--- src/rtl/mult_share_arbiter_if.sv ---
// rtl/mult_share_arbiter_if.sv - requester/response bundle for the shared multiplier
interface mult_share_arbiter_if #(
  parameter int WIDTH = 4,
  parameter int NREQ  = 4
);
  localparam int IDW = $clog2(NREQ);

  logic [NREQ-1:0]       req_valid;
  logic [NREQ*WIDTH-1:0] req_a;
  logic [NREQ*WIDTH-1:0] req_b;
  logic [NREQ-1:0]       req_ready;
  logic                  rsp_valid;
  logic [IDW-1:0]        rsp_id;
  logic [2*WIDTH-1:0]    rsp_p;

  // Client side: presents operands, consumes tagged results.
  modport master (
    output req_valid, req_a, req_b,
    input  req_ready, rsp_valid, rsp_id, rsp_p
  );

  // Arbiter side: grants operands, returns tagged results.
  modport slave (
    input  req_valid, req_a, req_b,
    output req_ready, rsp_valid, rsp_id, rsp_p
  );
endinterface

--- src/rtl/mult_share_arbiter.sv ---
// rtl/mult_share_arbiter.sv - round-robin share of one pipelined unsigned multiplier
module mult_share_arbiter #(
  parameter int WIDTH = 4,
  parameter int NREQ  = 4,
  parameter int LAT   = 2
) (
  input  logic                clk,
  input  logic                rst_n,
  input  logic                en,
  mult_share_arbiter_if.slave bus,
  output logic                busy
);
  localparam int IDW = $clog2(NREQ);

  logic [IDW-1:0]     last;
  logic [NREQ-1:0]    grant;
  logic [IDW-1:0]     grant_id;
  logic               accept;
  logic [IDW-1:0]     idx;
  logic               found;
  logic [WIDTH-1:0]   a_sel;
  logic [WIDTH-1:0]   b_sel;

  logic [LAT-1:0]     vld;
  logic [IDW-1:0]     id_q [LAT];
  logic [WIDTH-1:0]   a_q;
  logic [WIDTH-1:0]   b_q;
  logic [2*WIDTH-1:0] prod;
  logic [2*WIDTH-1:0] p_out;

  // Round-robin search starting just after the last granted requester.
  always_comb begin
    grant    = '0;
    grant_id = '0;
    found    = 1'b0;
    idx      = '0;
    for (int k = 1; k <= NREQ; k++) begin
      idx = IDW'((int'(last) + k) % NREQ);
      if (en && !found && bus.req_valid[idx]) begin
        grant[idx] = 1'b1;
        grant_id   = idx;
        found      = 1'b1;
      end
    end
  end

  assign accept        = found;
  assign bus.req_ready = grant;

  // One-hot operand mux driven by the grant, so ungranted operands are never used.
  always_comb begin
    a_sel = '0;
    b_sel = '0;
    for (int i = 0; i < NREQ; i++) begin
      if (grant[i]) begin
        a_sel = bus.req_a[i*WIDTH +: WIDTH];
        b_sel = bus.req_b[i*WIDTH +: WIDTH];
      end
    end
  end

  // Pointer only moves on an accept; reset gives requester 0 first priority.
  always_ff @(posedge clk or negedge rst_n) begin
    if (!rst_n) begin
      last <= IDW'(NREQ - 1);
    end else if (accept) begin
      last <= grant_id;
    end
  end

  // Stage valid bits shift every cycle; reset discards everything in flight.
  always_ff @(posedge clk or negedge rst_n) begin
    if (!rst_n) begin
      vld <= '0;
    end else begin
      vld[0] <= accept;
      for (int k = 1; k < LAT; k++) begin
        vld[k] <= vld[k-1];
      end
    end
  end

  // Tag and operand data registers, qualified only by the valid bits.
  always_ff @(posedge clk) begin
    if (accept) begin
      a_q <= a_sel;
      b_q <= b_sel;
    end
    id_q[0] <= grant_id;
    for (int k = 1; k < LAT; k++) begin
      id_q[k] <= id_q[k-1];
    end
  end

  assign prod = {{WIDTH{1'b0}}, a_q} * {{WIDTH{1'b0}}, b_q};

  generate
    if (LAT == 1) begin : g_lat1
      assign p_out = prod;
    end else begin : g_latn
      logic [2*WIDTH-1:0] p_q [1:LAT-1];

      // Product shift register for stages 2..LAT.
      always_ff @(posedge clk) begin
        p_q[1] <= prod;
        for (int k = 2; k < LAT; k++) begin
          p_q[k] <= p_q[k-1];
        end
      end

      assign p_out = p_q[LAT-1];
    end
  endgenerate

  // Outputs are forced to zero when no result is valid, giving clean reset values.
  assign bus.rsp_valid = vld[LAT-1];
  assign bus.rsp_id    = vld[LAT-1] ? id_q[LAT-1] : '0;
  assign bus.rsp_p     = vld[LAT-1] ? p_out : '0;
  assign busy          = |vld;
endmodule

--- src/flat_wrapper.sv ---
// flat-port wrapper written by rule: the top's interface ports become plain ports
module mult_share_arbiter_flat 
#(
  parameter int WIDTH = 4,
  parameter int NREQ  = 4,
  parameter int LAT   = 2
)
  (clk, rst_n, en, busy, bus_req_valid, bus_req_a, bus_req_b, bus_req_ready, bus_rsp_valid, bus_rsp_id, bus_rsp_p);
  mult_share_arbiter_if #(.WIDTH(WIDTH), .NREQ(NREQ)) bus_i ();
  input  logic clk;
  input  logic rst_n;
  input  logic en;
  output logic busy;
  input wire logic [$bits(bus_i.req_valid)-1:0] bus_req_valid;
  input wire logic [$bits(bus_i.req_a)-1:0] bus_req_a;
  input wire logic [$bits(bus_i.req_b)-1:0] bus_req_b;
  output wire logic [$bits(bus_i.req_ready)-1:0] bus_req_ready;
  output wire logic [$bits(bus_i.rsp_valid)-1:0] bus_rsp_valid;
  output wire logic [$bits(bus_i.rsp_id)-1:0] bus_rsp_id;
  output wire logic [$bits(bus_i.rsp_p)-1:0] bus_rsp_p;
  assign bus_i.req_valid = bus_req_valid;
  assign bus_i.req_a = bus_req_a;
  assign bus_i.req_b = bus_req_b;
  assign bus_req_ready = bus_i.req_ready;
  assign bus_rsp_valid = bus_i.rsp_valid;
  assign bus_rsp_id = bus_i.rsp_id;
  assign bus_rsp_p = bus_i.rsp_p;
  mult_share_arbiter #(.WIDTH(WIDTH), .NREQ(NREQ), .LAT(LAT)) u_core (.clk(clk), .rst_n(rst_n), .en(en), .bus(bus_i), .busy(busy));
endmodule
--- config.mk ---
export PLATFORM = asap7
export DESIGN_NAME = mult_share_arbiter_flat
export DESIGN_NICKNAME = d
export VERILOG_FILES = /design/src/rtl/mult_share_arbiter_if.sv /design/src/rtl/mult_share_arbiter.sv /design/src/flat_wrapper.sv
export SDC_FILE = /design/constraint.sdc
export NUM_CORES = 1
export LEC_CHECK = 0
export BUFFER_PORTS_ARGS = -buffer_cell BUFx2_ASAP7_75t_R
export CAP_MARGIN = 30
export CORE_ASPECT_RATIO = 1.2
export CORE_UTILIZATION = 55
export CORNER = BC
export DETAILED_ROUTE_END_ITERATION = 12
export GPL_TIMING_DRIVEN = 0
export PLACE_DENSITY = 0.82
export SYNTH_ARGS = -nofsm -noshare
export SYNTH_HDL_FRONTEND = slang
export SYNTH_SLANG_ARGS = --single-unit
--- constraint.sdc ---
# times in ps, capacitances in fF
create_clock -name clk -period 360 [get_ports clk]
set_clock_uncertainty 5 [all_clocks]
set_input_delay 108 -clock clk [delete_from_list [all_inputs] [get_ports clk]]
set_output_delay 108 -clock clk [all_outputs]
set_load 5 [all_outputs]
--- asap7_excerpts/config.mk ---
# Excerpt of asap7/config.mk
# A value set with ?= is a default, which the design's own settings replace.
export DONT_USE_CELLS          = *x1p*_ASAP7* *xp*_ASAP7*
export DONT_USE_CELLS          += SDF* ICG*
export PLACE_DENSITY ?= 0.60
export MIN_ROUTING_LAYER       ?= M2
export MIN_CLK_ROUTING_LAYER   ?= M4
export MAX_ROUTING_LAYER       ?= M7
--- asap7_excerpts/tech.lef ---
# Excerpt of asap7/lef/asap7_tech_1x_201209.lef
LAYER M2
  TYPE ROUTING ;
  DIRECTION HORIZONTAL ;
  WIDTH 0.018 ;
  PITCH 0.045 0.036 ;
END M2
LAYER M3
  TYPE ROUTING ;
  DIRECTION VERTICAL ;
  PITCH 0.036 ;
  WIDTH 0.018 ;
END M3
LAYER M4
  TYPE ROUTING ;
  DIRECTION HORIZONTAL ;
  PITCH 0.048 ;
  WIDTH 0.024 ;
END M4
LAYER M5
  TYPE ROUTING ;
  DIRECTION VERTICAL ;
  PITCH 0.048 ;
  WIDTH 0.024 ;
END M5
LAYER M6
  TYPE ROUTING ;
  DIRECTION HORIZONTAL ;
  PITCH 0.064 ;
  WIDTH 0.032 ;
END M6
LAYER M7
  TYPE ROUTING ;
  DIRECTION VERTICAL ;
  PITCH 0.064 ;
  WIDTH 0.032 ;
  TYPE ROUTING ;
  DIRECTION VERTICAL ;
END M7
# Excerpt of asap7/lef/asap7sc7p5t_28_R_1x_220121a.lef
SITE asap7sc7p5t
  CLASS CORE ;
  SIZE 0.054 BY 0.270 ;
END asap7sc7p5t
--- asap7_excerpts/setRC.tcl ---
# Excerpt of asap7/setRC.tcl
# Resistance in kohm and capacitance in fF, per um of wire. Final timing uses extracted values instead.
set_layer_rc -layer M2 -resistance 4.62311E-02 -capacitance 1.84542E-01
set_layer_rc -layer M3 -resistance 3.63251E-02 -capacitance 1.53955E-01
set_layer_rc -layer M4 -resistance 2.03083E-02 -capacitance 1.89434E-01
set_layer_rc -layer M5 -resistance 1.93005E-02 -capacitance 1.71593E-01
set_layer_rc -layer M6 -resistance 1.18619E-02 -capacitance 1.76146E-01
set_layer_rc -layer M7 -resistance 1.25311E-02 -capacitance 1.47030E-01
set_wire_rc -signal -resistance 3.23151E-02 -capacitance 1.73323E-01
set_wire_rc -clock -resistance 5.13971E-02 -capacitance 1.44549E-01
--- asap7_excerpts/cells.lib ---
/* Parts of the Liberty data used for synthesis and timing (excerpt, values as in the source). It
   holds, for a selection of cell families, the type with the most instances after synthesis of the
   first run. Some cells of the worst setup path after synthesis of the first run are included.
   Delay tables are given for some arcs of that path, cut to the rows and columns near its slews and
   loads. Of an arc's conditions, only those that set its delay on the path are kept. The other
   tables are samples, cut to their first index points. Units and nominal conditions, the same in
   each file, are given once. Everything else is left out. */
/* asap7/lib/NLDM/asap7sc7p5t_AO_RVT_FF_nldm_211120.lib.gz */
library (asap7sc7p5t_AO_RVT_FF_nldm_211120) {
  delay_model : table_lookup;
  capacitive_load_unit (1,ff);
  leakage_power_unit : "1pW";
  time_unit : "1ps";
  voltage_unit : "1V";
  nom_temperature : 0;
  nom_voltage : 0.77;
  operating_conditions (PVT_0P77V_0C) {
    process : 1;
    temperature : 0;
    voltage : 0.77;
  }
  lu_table_template (delay_template_7x7_x1) {
    variable_1 : input_net_transition;
    variable_2 : total_output_net_capacitance;
  }
  power_lut_template (power_template_7x7_x1) {
    variable_1 : input_transition_time;
    variable_2 : total_output_net_capacitance;
  }
  cell (AO21x1_ASAP7_75t_R) {
    area : 0.08748;
    leakage_power () {
      value : 82.0151;
    }
    pin (Y) {
      direction : output;
      function : "(A1 * A2) + (B)";
      timing () {
        related_pin : "A1";
        timing_sense : positive_unate;
        timing_type : combinational;
        cell_rise (delay_template_7x7_x1) {
          index_1 ("5, 10");
          index_2 ("1.44, 2.88, 5.76, 11.52");
          values ( \
            "14.5756, 18.6417, 26.3407, 41.4758", \
            "15.4555, 19.5162, 27.1924, 42.3259" \
          );
        }
      }
      timing () {
        related_pin : "A2";
        timing_sense : positive_unate;
        timing_type : combinational;
        cell_rise (delay_template_7x7_x1) {
          index_1 ("20, 40, 80");
          index_2 ("0.72, 1.44");
          values ( \
            "15.9433, 18.2661", \
            "18.6427, 20.9522", \
            "22.2918, 24.644" \
          );
        }
      }
      internal_power () {
        related_pin : "B";
        when : "(!A1 * !A2)";
        rise_power (power_template_7x7_x1) {
          index_1 ("5, 10, 20");
          index_2 ("0.72, 1.44, 2.88");
          values ( \
            "0.124563, 0.130423, 0.135505", \
            "0.118582, 0.123404, 0.128664", \
            "0.11508, 0.119451, 0.125006" \
          );
        }
      }
    }
    pin (A1) {
      direction : input;
      capacitance : 0.620008;
    }
    pin (A2) {
      direction : input;
      capacitance : 0.634173;
    }
    pin (B) {
      direction : input;
      capacitance : 0.634463;
    }
  }
}
/* asap7/lib/NLDM/asap7sc7p5t_INVBUF_RVT_FF_nldm_220122.lib.gz */
library (asap7sc7p5t_INVBUF_RVT_FF_nldm_211120) {
  lu_table_template (delay_template_7x7_x1) {
    variable_1 : input_net_transition;
    variable_2 : total_output_net_capacitance;
  }
  cell (BUFx2_ASAP7_75t_R) {
    area : 0.0729;
    pin (Y) {
      direction : output;
      function : "A";
      timing () {
        related_pin : "A";
        timing_sense : positive_unate;
        timing_type : combinational;
        cell_fall (delay_template_7x7_x1) {
          index_1 ("5, 10");
          index_2 ("5.76, 11.52, 23.04");
          values ( \
            "19.421, 26.363, 39.8217", \
            "21.0313, 27.9712, 41.4448" \
          );
        }
      }
    }
    pin (A) {
      direction : input;
      capacitance : 0.577042;
    }
  }
  cell (BUFx6f_ASAP7_75t_R) {
    area : 0.1458;
    pin (Y) {
      direction : output;
      function : "A";
      timing () {
        related_pin : "A";
        timing_sense : positive_unate;
        timing_type : combinational;
        cell_rise (delay_template_7x7_x1) {
          index_1 ("10, 20");
          index_2 ("5.76, 11.52");
          values ( \
            "14.4453, 17.3573", \
            "17.0001, 19.9247" \
          );
        }
      }
    }
    pin (A) {
      direction : input;
      capacitance : 1.33316;
    }
  }
  cell (INVx1_ASAP7_75t_R) {
    area : 0.04374;
    leakage_power () {
      value : 32.6162;
    }
    pin (Y) {
      direction : output;
      function : "!A";
    }
    pin (A) {
      direction : input;
      capacitance : 0.683716;
    }
  }
}
/* asap7/lib/NLDM/asap7sc7p5t_OA_RVT_FF_nldm_211120.lib.gz */
library (asap7sc7p5t_OA_RVT_FF_nldm_211120) {
  lu_table_template (delay_template_7x7_x1) {
    variable_1 : input_net_transition;
    variable_2 : total_output_net_capacitance;
  }
  cell (OAI21x1_ASAP7_75t_R) {
    area : 0.11664;
    pin (Y) {
      direction : output;
      function : "(!A1 * !A2) + (!B)";
      timing () {
        related_pin : "B";
        timing_sense : negative_unate;
        timing_type : combinational;
        when : "(!A1 * A2)";
        cell_fall (delay_template_7x7_x1) {
          index_1 ("20, 40");
          index_2 ("2.88, 5.76");
          values ( \
            "15.2334, 21.1872", \
            "19.3571, 26.8192" \
          );
        }
      }
    }
    pin (A1) {
      direction : input;
      capacitance : 1.23921;
    }
    pin (A2) {
      direction : input;
      capacitance : 1.07892;
    }
    pin (B) {
      direction : input;
      capacitance : 1.37889;
    }
  }
}
/* asap7/lib/NLDM/asap7sc7p5t_SIMPLE_RVT_FF_nldm_211120.lib.gz */
library (asap7sc7p5t_SIMPLE_RVT_FF_nldm_250407) {
  lu_table_template (delay_template_7x7) {
    variable_1 : input_net_transition;
    variable_2 : total_output_net_capacitance;
  }
  cell (AND2x2_ASAP7_75t_R) {
    area : 0.08748;
    cell_leakage_power : 91.3895;
    leakage_power () {
      value : 91.3895;
    }
    pin (Y) {
      direction : output;
      function : "(A * B)";
      timing () {
        related_pin : "B";
        timing_sense : positive_unate;
        timing_type : combinational;
        cell_rise (delay_template_7x7) {
          index_1 ("5, 10");
          index_2 ("1.44, 2.88");
          values ( \
            "14.5526, 17.064", \
            "16.0074, 18.5079" \
          );
        }
      }
    }
    pin (A) {
      direction : input;
      capacitance : 0.565527;
    }
    pin (B) {
      direction : input;
      capacitance : 0.577011;
    }
  }
  cell (NAND2x1_ASAP7_75t_R) {
    area : 0.08748;
    pin (Y) {
      direction : output;
      function : "(!A) + (!B)";
      timing () {
        related_pin : "B";
        timing_sense : negative_unate;
        timing_type : combinational;
        cell_rise (delay_template_7x7) {
          index_1 ("5, 10, 20");
          index_2 ("0.72, 1.44, 2.88");
          values ( \
            "6.22961, 8.31209, 12.2772", \
            "7.80387, 9.91639, 13.8902", \
            "10.0462, 12.84, 17.2648" \
          );
        }
      }
    }
    pin (A) {
      direction : input;
      capacitance : 1.07898;
    }
    pin (B) {
      direction : input;
      capacitance : 1.08055;
    }
  }
  cell (NOR2x1_ASAP7_75t_R) {
    area : 0.08748;
    cell_leakage_power : 45.8729;
    leakage_power () {
      value : 45.8729;
    }
    pin (Y) {
      direction : output;
      function : "(!A * !B)";
    }
    pin (A) {
      direction : input;
      capacitance : 1.08944;
    }
    pin (B) {
      direction : input;
      capacitance : 1.10419;
    }
  }
}
/* asap7/lib/NLDM/asap7sc7p5t_SEQ_RVT_FF_nldm_220123.lib */
library (asap7sc7p5t_SEQ_RVT_FF_nldm_220123) {
  power_lut_template (passive_power_template_7x1) {
    variable_1 : input_transition_time;
  }
  cell (DFFHQNx1_ASAP7_75t_R) {
    area : 0.2916;
    leakage_power () {
      value : 150.698;
    }
    pin (QN) {
      direction : output;
      function : "IQN";
    }
    pin (CLK) {
      direction : input;
      capacitance : 0.52201;
      internal_power () {
        when : "(!D * !QN)";
        fall_power (passive_power_template_7x1) {
          index_1 ("5, 10, 20");
          values ( \
            "0.729938, 0.724046, 0.718802" \
          );
        }
      }
    }
    pin (D) {
      direction : input;
      capacitance : 0.62135;
    }
    ff (IQN,IQNN) {
      clocked_on : "CLK";
      next_state : "!D";
    }
  }
}
## Word-level counts from Yosys, hierarchy flattened

Memory sizes are Yosys's and may differ from the RTL's.
Index checks and enable logic that the tools add are counted.

| word-level totals | value |
|---|---|
| flip-flop bits (word level) | 12 |
| bits in writable memories | 12 |
| input port bits | 39 |
| output and inout port bits | 16 |
| logic and storage cells | 75 |
| memories | 2 |

| cells by class | value |
|---|---|
| $add $sub $neg | 4 |
| $mul | 1 |
| order comparisons | 8 |
| muxes and demuxes | 38 |
| bitwise gates (word level) | 3 |
| reduce and logical (&&, ||, !) cells | 15 |

Memories:

| name | depth | bits a word | read ports | clocked after memory_dff | wr ports | RTL line | RTL |
|---|---|---|---|---|---|---|---|
| u_core.g_latn.p_q | 1 | 8 | 1 | 0 | 1 | mult_share_arbiter.sv:101 | `logic [2*WIDTH-1:0] p_q [1:LAT-1];` |
| u_core.id_q | 2 | 2 | 2 | 0 | 2 | mult_share_arbiter.sv:25 | `logic [IDW-1:0] id_q [LAT];` |

Operators with widths:

| operator | number |
|---|---|
| $mux W4 | 12 |
| $lt A2 B3 Y1 const B | 4 |
| $mux W1 | 12 |
| $or A4 B4 Y4 | 3 |
| $logic_and A1 B1 Y1 | 11 |
| $mux W2 | 5 |
| $bmux W1 S2 | 4 |
| $demux W1 S2 | 4 |
| $ge A2 B1 Y1 const B | 4 |
| $mul A4 B4 Y8 | 1 |
| $mux W8 | 1 |
| $add A2 B1 Y2 const B | 2 |
| $add A2 B2 Y2 const B | 2 |
| $logic_not A1 Y1 | 3 |
| $reduce_or A2 Y1 | 1 |

## Logic depth before layout (Yosys ltp)

Gate-level depths: netlist of the first run.

| logic depth | value |
|---|---|
| depth after elaboration | 21 |
| gate-level depth with buffers | 12 |
| depth with buffers taken out | 11 |

## Worst setup path before layout of the first run

Ideal clock, no wire load.

| timing path | value |
|---|---|
| path kind | input to output |
| from | input bus_req_valid[1] |
| to | output bus_req_ready[1] |
| arrival | 250.6 ps |
| required time | 247.0 ps |
| slack | -3.6 ps |
| cell stages on the path | 8 |
| buffers on the path | 2 |
| path through | BUFx2 NAND2x1 OAI21x1 AOI21x1 AO21x1 BUFx6f AND2x2 AO21x1 |

| on the way | value |
|---|---|
| longest elaborated chain between the ends | 16 |
| elaborated cells on any way between the ends | 28 |
| those cells by class | mux (15); bitwise (3); reduce/logical (10) |

RTL lines:

| item | RTL line | RTL |
|---|---|---|
| start, declared | flat_wrapper.sv:14 | `input wire logic [$bits(bus_i.req_valid)-1:0] bus_req_valid;` |
| $bmux W1 S2 | mult_share_arbiter.sv:39 | `if (en && !found && bus.req_valid[idx]) begin` |
| $mux W1 (implied by the code) | mult_share_arbiter.sv:39 |  |
| $logic_and A1 B1 Y1 | mult_share_arbiter.sv:39 |  |
| $mux W1 | mult_share_arbiter.sv:39 |  |
| $logic_not A1 Y1 | mult_share_arbiter.sv:39 |  |
| $logic_and A1 B1 Y1 (2 in series) | mult_share_arbiter.sv:39 |  |
| $mux W1 | mult_share_arbiter.sv:39 |  |
| $logic_not A1 Y1 | mult_share_arbiter.sv:39 |  |
| $logic_and A1 B1 Y1 (2 in series) | mult_share_arbiter.sv:39 |  |
| $mux W1 | mult_share_arbiter.sv:39 |  |
| $logic_not A1 Y1 | mult_share_arbiter.sv:39 |  |
| $logic_and A1 B1 Y1 (2 in series) | mult_share_arbiter.sv:39 |  |
| $mux W4 (*) | mult_share_arbiter.sv:39 |  |
| end, declared | flat_wrapper.sv:17 | `output wire logic [$bits(bus_i.req_ready)-1:0] bus_req_ready;` |

Every way passes the cells marked *; elsewhere a longest branch is shown, timed or not. The select of a mux whose other input is x is not followed.

## Worst setup path in the final report of the first run

| timing path | value |
|---|---|
| from | input bus_req_valid[0] |
| to | output bus_req_ready[1] |

Same word-level chain as after synthesis.

## Use of the excerpt's cells after synthesis of the first run

Cells by type:

| cell | number | total area (um^2) |
|---|---|---|
| AO21x1 | 26 | 2.274 |
| NOR2x1 | 25 | 2.187 |
| AND2x2 | 21 | 1.837 |
| DFFHQNx1 | 20 | 5.832 |
| INVx1 | 19 | 0.831 |
| NAND2x1 | 16 | 1.400 |
| BUFx2 | 13 | 0.948 |
| BUFx6f | 4 | 0.583 |
| OAI21x1 | 3 | 0.350 |
| types not in the excerpt (28) | 111 | 14.886 |
| total | 258 | 31.128 |

## Worst setup path after synthesis of the first run, arc by arc

Ideal clock, no wire load.

| launch | value |
|---|---|
| path kind | input to output |
| input arrival | 108.0 ps |

Arcs:

| cell | arc | edges | input slew (ps) | output load (fF) | arc delay (ps) | output arrival (ps) |
|---|---|---|---|---|---|---|
| BUFx2 | A to Y | fall to fall | 0.0 | 5.78 | 17.8 | 125.8 |
| NAND2x1 | B to Y | fall to rise | 17.3 | 2.60 | 15.5 | 141.3 |
| OAI21x1 | B to Y | rise to fall | 20.9 | 4.03 | 17.8 | 159.2 |
| AOI21x1 | A2 to Y | fall to rise | 24.5 | 2.93 | 17.7 | 176.9 |
| AO21x1 | A2 to Y | rise to rise | 24.4 | 1.33 | 18.5 | 195.4 |
| BUFx6f | A to Y | rise to rise | 11.6 | 5.91 | 14.9 | 210.3 |
| AND2x2 | B to Y | rise to rise | 9.3 | 1.25 | 15.5 | 225.8 |
| AO21x1 | A1 to Y | rise to rise | 7.9 | 5.00 | 24.8 | 250.6 |

| end of the path | value |
|---|---|
| arrival | 250.6 ps |
| required time | 247.0 ps |
| slack | -3.6 ps |

==> qor.txt, run 1 <==
status: complete, but fails checks
failing checks: setup timing
die area: 90.8 sq um
fill cell count: 310
DR iter-0 viols: 36
Mapped Cells: 258
worst setup margin: -7.22 ps
Area growth syn-to-layout: 24.3%
number of synthesized register bits: 24
critical path's largest stage delay: 28 ps
XOR/XNOR share of the synthesized area: 0.0464
first-pass GRT wire length: 1060 um
crit-path most repeated cell: BUFx6f
crit path DAT: 254 ps
register share of total power: 0.202
P_int: 0.677 mW
Nets: 372
synthesized area: 31.1 sq um
Hold-fix buffers, CTS: 0
Pins Over Slew Limit: 0
Clock Latency Late Sink: 37 ps
DIE HEIGHT: 10.2 um
IO Port Bufs: 52
Slowest-stage cell, CP: OA211x2
Synth Area per Inst: 0.121 sq um
layout cell share with drive strength beyond 1: 0.483
Avg WL per Cell: 1.73 um
largest net degree at the start of global routing: 14
GP Congestion: 0.540
vias per inst: 6.55
DR pass1 iterations: 4
slew margin rel.: 0.817
Tightest Pin Transition: 58.6 ps
Total Neg Setup Slack: -7.22 ps
Max Clk Rate: 2.72 GHz
Comb pwr share: 0.752
Routed Antenna Nets: 0
Crit path buffers/inverters: 3
total power: 1.18 mW
register area: 7.35 sq um
Ports: 55
final setup fails: 1
initial core utilization: 0.565
M3 Wirelength: 363 um
VDD IR max: 4480 uV
htree depth: 1
final global-route overflow total: 0
DRT M2 WL: 207 um
Clock Power Share: 0.047
Placement Setup Slack: -27.1 ps
maxcap violations: 0
multi-input logic area: 21.1 sq um
vias: 2,534
hpwl dp: 545 um
die width: 8.87 um
Longest Clk Path Bufs: 2
Sink Count: 24
DRC errors left: 0
post-synthesis adder-cell area fraction: 0.0328
simple-gate portion of the synthesized area: 0.277
Crit Path Class: input pin to output pin
crit path capture type: output pin
main combinational cell family by area after synthesis: compound AO/OA/AOI/OAI gates
Worst EP required: 247 ps
Post-Route WL: 671 um
GRT Overall Usage: 0.0924
Crit Path Max Fanout: 8
sequential share of the synthesized area: 0.236
synth warn: 1
crit share post-route: 1.02
num rows: 30
TritonCTS clock tree: done
hold violation count in the final report: 0
Clk pin slew, worst setup/hold paths: 30 ps
TritonCTS Buffers: 3
Leakage: 23.9 nW
M4 Wirelength: 58 um
family with the most delay on the worst path: compound AO/OA/AOI/OAI gates
Synth cell types: 37
RSZ-0062 raised after global routing: yes
vias in the first global route: 2,412
hold crit path type: flip-flop to flip-flop
P per Cell Area: 30,600 nW/um^2
CP startpoint kind: input pin
clock root buffer: BUFx2
antenna cell count: 0
switching power: 0.507 mW
Switching Share: 0.428
complex-gate fraction of the synthesized area: 0.316
final period demand of the worst path: 367 ps
critical path, cell by cell: BUFx12f, OR2x2, OA211x2, AOI21x1, AO21x1, BUFx6f, AND2x4, AO21x2, BUFx6f
Core ar.: 55.1 sq um
worst paths after layout:
| path | start | endpoint | slack, ps | cells after the start |
|---|---|---|---|---|
| worst max-delay path | bus_req_valid[0] | bus_req_ready[1] | -7 | 9 |
| worst min-delay path | u_core.id_q[0][0]$_DFF_P_ | u_core.id_q[0][2]$_DFF_P_ | 24 | 1 |
| worst max register to register | u_core.a_q[2]$_DFFE_PP_ | u_core.g_latn.p_q[1][6]$_DFF_P_ | 47 | 11 |
| worst min register to register | u_core.id_q[0][0]$_DFF_P_ | u_core.id_q[0][2]$_DFF_P_ | 24 | 1 |
| max in group asynchronous | rst_n | u_core.last[0]$_DFFE_PN1P_ | 275 | 1 |
| min in group asynchronous | rst_n | u_core.vld[0]$_DFF_PN0_ | 55 | 1 |
flip-flops by register name, summed over array words and instances, names as in the netlist:
name	flops
u_core.b_q	4
u_core.id_q	4
u_core.vld	2
u_core.g_latn.p_q	8
u_core.last	2
u_core.a_q	4
cells in the final DEF, fill, tap and decap left out, types with 9 or more instances in the layout:
cell type  netlist  routed
NAND2x1         16      15
BUFx3            1      14
AND2x2          21      19
BUFx2           13      62
NOR2x1          25      25
XNOR2x2          9       9
INVx1           19      18
AO21x1          26      24
OA21x2          13      13
OR2x2           10      10
DFFHQNx1        20      20
AND3x1           9       9
metal layers:
metal,part of all wire,vias up,track usage
M4,0.086,47,0.0184
M7,0,-,0
M6,0,0,0
M3,0.54,132,0.223
M1,-,1026,-
M5,0.063,0,0.0417
M2,0.31,1329,0.161
cells in the mapped netlist:
cell type | n | area, sq um
AOI22x1 | 4 | 0.583
OA21x2 | 13 | 1.33
AND5x1 | 1 | 0.117
INVx1 | 19 | 0.831
INVx3 | 2 | 0.146
AO33x2 | 1 | 0.146
AND2x2 | 21 | 1.84
TIEHIx1 | 1 | 0.0437
OR4x1 | 2 | 0.204
BUFx3 | 1 | 0.0875
AO32x1 | 6 | 0.700
NAND2x1 | 16 | 1.40
BUFx4f | 2 | 0.233
OAI21x1 | 3 | 0.350
AOI211x1 | 1 | 0.175
AND3x1 | 9 | 0.787
AO22x1 | 5 | 0.656
AO21x1 | 26 | 2.27
OR2x2 | 10 | 0.875
BUFx6f | 4 | 0.583
OR5x1 | 1 | 0.117
AO221x1 | 8 | 1.17
OA211x2 | 4 | 0.467
DFFHQNx1 | 20 | 5.83
NOR2x1 | 25 | 2.19
AND4x1 | 5 | 0.510
NAND2x2 | 1 | 0.146
BUFx2 | 13 | 0.948
OR3x1 | 5 | 0.437
DFFASRHQNx1 | 4 | 1.52
AO211x2 | 2 | 0.467
XNOR2x2 | 9 | 1.44
FAx1 | 5 | 1.02
AOI21x1 | 3 | 0.350
AOI221x1 | 2 | 0.408
AO31x2 | 2 | 0.467
OA22x2 | 2 | 0.292
repair_timing:
item	CTS	global route
hold endpoints to repair	0	0
setup buffers	10	1
endpoints found under the setup margin	4	4
pin swaps	9	6
resized for setup	16	5
final cells by class:
| type | instances | area share |
|---|---|---|
| Multi-Input combinational cell | 192 | 0.546 |
| Sequential cell | 24 | 0.190 |
| Timing Repair Buffer | 63 | 0.134 |
| Tap cell | 60 | 0.0452 |
| Buffer | 19 | 0.0441 |
| Inverter | 21 | 0.0256 |
| Clock buffer | 4 | 0.0102 |
| Tie cell | 4 | 0.00452 |
power by group through the flow:
stage | logic, mW | registers (mW) | clock network (mW)
after detailed placement | 0.845 | 0.244 | 0
after floorplan | 0.752 | 0.240 | 0
final | 0.890 | 0.239 | 0.0552
after global placement | 0.837 | 0.242 | 0
after global routing | 0.923 | 0.241 | 0.0577
after CTS | 0.886 | 0.239 | 0.0553
metrics by stage:
stage	instance area (sq um)	cells	hold WS [ps]	util
global placement	36.8	373	23.3	0.668
CTS	38.6	387	24.9	0.700
floorplan	31.3	261	23.2	-
finish	38.7	387	24.5	0.702
global route	38.7	387	26.3	0.702
detailed placement	36.8	373	23.9	0.668
logic make-up after synthesis:
group,count (synthesis)
simple gates,96
flops,24
other cells,1
fa+ha+maj,5
xor+xnor,9
compound gates,82
buf+inv,41
(Power assumes the default switching activity.)
==> run 2, diff against run 1 <==
Settings changed: SKIP_LAST_GASP set to 1.
==> qor.txt, run 2 (synthesis gave the netlist of run 1 again) <==
crit-path most repeated cell: BUFx6f
Sink Count: 24 (unchanged)
final setup fails: 1 (unchanged)
vias: 2,528 (-0.24%)
switching power: 0.506 mW (-0.20%)
crit path DAT: 254 ps (about the same)
DRC errors left: 0 (unchanged)
first-pass GRT wire length: 1060 um (-0.28%)
layout cell share with drive strength beyond 1: 0.483 (unchanged)
most frequent cells in the layout: BUFx2 (62), NOR2x1 (25), AO21x1 (24), DFFHQNx1 (20), AND2x2 (19)
r2r endpoint: u_core.g_latn.p_q[1][6]$_DFF_P_
Ports: 55 (unchanged)
Area growth syn-to-layout: 24.3% (unchanged)
RR Startpoint: u_core.a_q[2]$_DFFE_PP_
Hold Path End: u_core.id_q[0][2]$_DFF_P_
failing checks: setup timing
Hold Startpoint: u_core.id_q[0][0]$_DFF_P_
Avg WL per Cell: 1.73 um (unchanged)
crit share post-route: 1.02 (unchanged)
status: complete, but fails checks
Post-Route WL: 671 um (unchanged)
R2R Setup Slk: 48 ps (about the same)
htree depth: 1 (unchanged)
Leakage: 23.9 nW (unchanged)
Hold-fix buffers, CTS: 0 (unchanged)
Comb pwr share: 0.751 (about the same)
CP startpoint kind: input pin
crit path capture type: output pin
P_int: 0.677 mW (about the same)
DRT M2 WL: 206 um (-0.48%)
critical path, cell by cell: BUFx12f, OR2x2, OA211x2, AOI21x1, AO21x1, BUFx6f, AND2x4, AO21x2, BUFx6f
multi-input logic area: 21.1 sq um (unchanged)
VDD IR max: 4480 uV (about the same)
DIE HEIGHT: 10.2 um (unchanged)
hold crit path type: flip-flop to flip-flop
M3 Wirelength: 361 um (-0.55%)
fill cell count: 310 (unchanged)
max reg flops: 8 (unchanged)
register area: 7.35 sq um (unchanged)
Crit Path Max Fanout: 8 (unchanged)
slew margin rel.: 0.818 (about the same)
Pins Over Slew Limit: 0 (unchanged)
hold violation count in the final report: 0 (unchanged)
initial core utilization: 0.565 (unchanged)
worst setup margin: -7.22 ps (unchanged)
largest net degree at the start of global routing: 14 (unchanged)
GP Congestion: 0.540 (unchanged)
P per Cell Area: 30,600 nW/um^2 (about the same)
Routed Antenna Nets: 0 (unchanged)
worst hold path cell count: 1 (unchanged)
die area: 90.8 sq um (unchanged)
DR iter-0 viols: 38 (+5.6%)
Largest Register: u_core.g_latn.p_q
Clock Latency Late Sink: 37 ps (about the same)
Clk pin slew, worst setup/hold paths: 30 ps (about the same)
DR pass1 iterations: 4 (unchanged)
Core ar.: 55.1 sq um (unchanged)
Worst EP required: 247 ps (about the same)
M4 Wirelength: 58 um (unchanged)
Nets: 372 (unchanged)
Placement Setup Slack: -27.1 ps (unchanged)
Max Clk Rate: 2.72 GHz (unchanged)
TritonCTS Buffers: 3 (unchanged)
antenna cell count: 0 (unchanged)
hpwl dp: 545 um (unchanged)
Max Used Layer: M5
Switching Share: 0.427 (-0.000487)
Tightest Pin Transition: 58.4 ps (-0.162 ps)
GRT Overall Usage: 0.0921 (-0.000243)
commonest non-fill, non-tap cell in the layout: BUFx2
Clock Power Share: 0.047 (about the same)
TritonCTS clock tree: done
Crit Path Class: input pin to output pin
total power: 1.18 mW (about the same)
critical path's largest stage delay: 28 ps (about the same)
Slowest-stage cell, CP: OA211x2
Longest Clk Path Bufs: 2 (unchanged)
maxcap violations: 0 (unchanged)
vias in the first global route: 2,410 (-0.083%)
clock root buffer: BUFx2
vias per inst: 6.53 (-0.24%)
R2R cell count: 11 (unchanged)
num rows: 30 (unchanged)
final period demand of the worst path: 367 ps (unchanged)
die width: 8.87 um (unchanged)
register share of total power: 0.202 (about the same)
IO Port Bufs: 52 (unchanged)
RSZ-0062 raised after global routing: yes
final global-route overflow total: 0 (unchanged)
[run 2: layout make-up]
type	instances	share of cell area
multi-input cells	192	0.546
clock buffers	4	0.0102
tie cells	4	0.00452
well taps	60	0.0452
repair buffers	63	0.134
inverters	21	0.0256
plain buffers	19	0.0441
flip-flops and latches	24	0.190
[run 2: how the worst max path moves through the flow]
stage	from	to	slack [ps]	cells after the start
final	bus_req_valid[0]	bus_req_ready[1]	-7	9
after global routing	bus_req_valid[0]	bus_req_ready[1]	-10	9
after CTS	bus_req_valid[0]	bus_req_ready[1]	-6	9
after detailed placement	bus_req_valid[0]	bus_req_ready[2]	-27	8
after global placement	bus_req_valid[0]	bus_req_ready[1]	-27	9
after floorplan	bus_req_valid[1]	bus_req_ready[1]	0.4	8
[run 2: worst max-delay path, delay by kind of cell]
| family | cells | cell delay, ps |
|---|---|---|
| AOI/OAI and AO/OA | 4 | 73 |
| buffers and inverters | 3 | 39 |
| and+or+nand+nor | 2 | 31 |
[run 2: routing by layer]
metal / global-route usage / vias up
M1: - / 1026
M2: 0.161 / 1319
M3: 0.222 / 138
M4: 0.0179 / 45
M5: 0.0417 / 0
M6: 0 / 0
M7: 0 / -
[run 2: repair_timing]
action                     CTS  global route
pin swaps                    9             6
setup endpoints to repair    4             4
gates resized for setup     15             6
setup buffers               10             1
[run 2: through the flow]
step                       util  cell area (sq um)  hold slack, ps  instances  setup TNS, ps
after global routing      0.702               38.7            26.3        387          -15.5
after global placement    0.668               36.8            23.3        373          -94.3
after CTS                 0.700               38.6            24.9        387          -14.0
after detailed placement  0.668               36.8            23.9        373          -96.3
after floorplan               -               31.3            23.2        261              0
final                     0.702               38.7            24.5        387          -7.22
[run 2: power groups by stage]
stage | sequential (mW) | clock (mW) | combinational [mW]
after floorplan | 0.240 | 0 | 0.752
after detailed placement | 0.244 | 0 | 0.845
final | 0.239 | 0.0552 | 0.889
after global routing | 0.241 | 0.0577 | 0.923
after CTS | 0.239 | 0.0553 | 0.885
after global placement | 0.242 | 0 | 0.837
==> run 3, diff against run 2 <==
Settings changed: MAX_ROUTING_LAYER set to M5.
==> qor.txt, run 3 (synthesis gave the netlist of run 1 again) <==
Crit Path Class: input pin to output pin
GRT Overall Usage: 0.120 (+0.0279)
Routed Antenna Nets: 0 (unchanged)
commonest non-fill, non-tap cell in the layout: BUFx2
DR pass1 iterations: 4 (unchanged)
DR iter-0 viols: 24 (-37%)
Ports: 55 (unchanged)
layout cell share with drive strength beyond 1: 0.485 (+0.00158)
worst hold path cell count: 1 (unchanged)
num rows: 30 (unchanged)
GP Congestion: 0.580 (+7.4%)
initial core utilization: 0.565 (unchanged)
CP startpoint kind: input pin
switching power: 0.507 mW (+0.36%)
vias in the first global route: 2,406 (-0.17%)
Leakage: 24.0 nW (+0.40%)
clock root buffer: BUFx2
area post-placement: 36.8 sq um (unchanged)
Clk pin slew, worst setup/hold paths: 30 ps (about the same)
hold violation count in the final report: 0 (unchanged)
Avg WL per Cell: 1.74 um (+0.63%)
vias per inst: 6.55 (+0.22%)
final hold slack: 24.5 ps (-0.0377 ps)
Clock Latency Late Sink: 37 ps (about the same)
die width: 8.87 um (unchanged)
Largest Register: u_core.g_latn.p_q
register share of total power: 0.201 (about the same)
Pins Over Slew Limit: 0 (unchanged)
first-pass GRT wire length: 1060 um (unchanged)
Nets: 373 (+0.27%)
P_int: 0.680 mW (+0.35%)
Layout Cells excl Fill: 388 (+0.26%)
P per Cell Area: 30,600 nW/um^2 (+0.13%)
crit share post-route: 1.02 (+0.00128)
largest net degree at the start of global routing: 14 (unchanged)
status: complete, but fails checks
Hold-fix buffers, CTS: 0 (unchanged)
crit path capture type: output pin
most frequent cells in the layout: BUFx2 (62), NOR2x1 (25), AO21x1 (24), DFFHQNx1 (20), AND2x2 (19)
placed cell count: 373 (unchanged)
failing checks: setup timing
Longest Clk Path Bufs: 2 (unchanged)
htree depth: 1 (unchanged)
Design Area, Final: 38.8 sq um (+0.23%)
Area growth syn-to-layout: 24.5%
TritonCTS clock tree: done
vias: 2,540 (+0.47%)
Switching Share: 0.428 (about the same)
worst setup margin: -7.68 ps (-0.459 ps)
final period demand of the worst path: 368 ps (+0.459 ps)
final global-route overflow total: 0 (unchanged)
Sink Count: 24 (unchanged)
R2R cell count: 11 (unchanged)
DRC errors left: 0 (unchanged)
Core ar.: 55.1 sq um (unchanged)
crit path DAT: 255 ps (about the same)
VDD IR max: 4450 uV (-0.63%)
Clock Power Share: 0.046 (about the same)
maxcap violations: 0 (unchanged)
antenna cell count: 0 (unchanged)
DIE HEIGHT: 10.2 um (unchanged)
Worst EP required: 247 ps (about the same)
Crit Path Max Fanout: 8 (unchanged)
slew margin rel.: 0.817 (-0.000982)
RSZ-0062 raised after global routing: yes
hold crit path type: flip-flop to flip-flop
final setup fails: 3 (+2)
total power: 1.19 mW (+0.36%)
Comb pwr share: 0.753 (+0.002)
max reg flops: 8 (unchanged)
IO Port Bufs: 52 (unchanged)
hpwl dp: 545 um (unchanged)
Post-Route WL: 677 um (+0.89%)
TritonCTS Buffers: 3 (unchanged)
Max Clk Rate: 2.72 GHz (-0.12%)
Tightest Pin Transition: 58.7 ps (+0.314 ps)
die area: 90.8 sq um (unchanged)
==> run 3: changes by cell type in the layout (fill, tap and decap cells not counted), sizes merged <==
cell	delta
BUF	+1
==> run 3: final cells by class <==
cell class | count | area (sq um)
clock buffer | 4 | 0.394
tap | 60 | 1.75
inverter | 21 | 0.991
tie | 4 | 0.175
multi-input combinational | 192 | 21.1
timing repair buffer | 64 | 5.28
sequential | 24 | 7.35
fill | 309 | 16.3
buffer | 19 | 1.71
==> run 3: layer usage <==
layer | routed length (um) | part of all wire | GRT usage
M6 | 0 | 0 | -
M7 | 0 | 0 | -
M4 | 58 | 0.086 | 0.0174
M3 | 365 | 0.54 | 0.223
M5 | 44 | 0.065 | 0.0417
M2 | 208 | 0.31 | 0.160
==> run 3: worst paths after layout <==
kind	from	end	slack (ps)
setup / recovery	bus_req_valid[0]	bus_req_ready[1]	-8
hold / removal	u_core.id_q[0][0]$_DFF_P_	u_core.id_q[0][2]$_DFF_P_	24
setup reg to reg	u_core.a_q[2]$_DFFE_PP_	u_core.g_latn.p_q[1][6]$_DFF_P_	47
hold reg to reg	u_core.id_q[0][0]$_DFF_P_	u_core.id_q[0][2]$_DFF_P_	24
max in group asynchronous	rst_n	u_core.last[0]$_DFFE_PN1P_	275
min in group asynchronous	rst_n	u_core.vld[0]$_DFF_PN0_	55
==> run 3: critical path, stage by stage <==
cell and delay, ps:
BUFx12f 10, OR2x2 16, OA211x2 28, AOI21x1 13
AO21x1 18, BUFx6f 15, AND2x4 14, AO21x2 15
BUFx6f 14
==> run 3: metrics by stage <==
step / utilization / TNS, ps / worst slack [ps]
2_1_floorplan: - / 0 / 0.357
3_3_place_gp: 0.668 / -94.6 / -26.9
3_5_place_dp: 0.668 / -96.6 / -27.2
4_1_cts: 0.700 / -14.3 / -6.38
5_1_grt: 0.703 / -16.6 / -10.4
6_report: 0.703 / -8.14 / -7.68
==> run 3: power groups by stage <==
stage,clock [mW],combinational (mW),sequential (mW)
6_report,0.0550,0.893,0.239
5_1_grt,0.0577,0.926,0.241
4_1_cts,0.0553,0.885,0.239
3_5_place_dp,0,0.845,0.244
3_3_place_gp,0,0.837,0.242
2_1_floorplan,0,0.752,0.240
==> run 3: timing repair <==
item,in CTS,in global routing
pin swaps,9,6
resized for setup,15,6
setup buffers,10,2
endpoints found under the setup margin,4,4
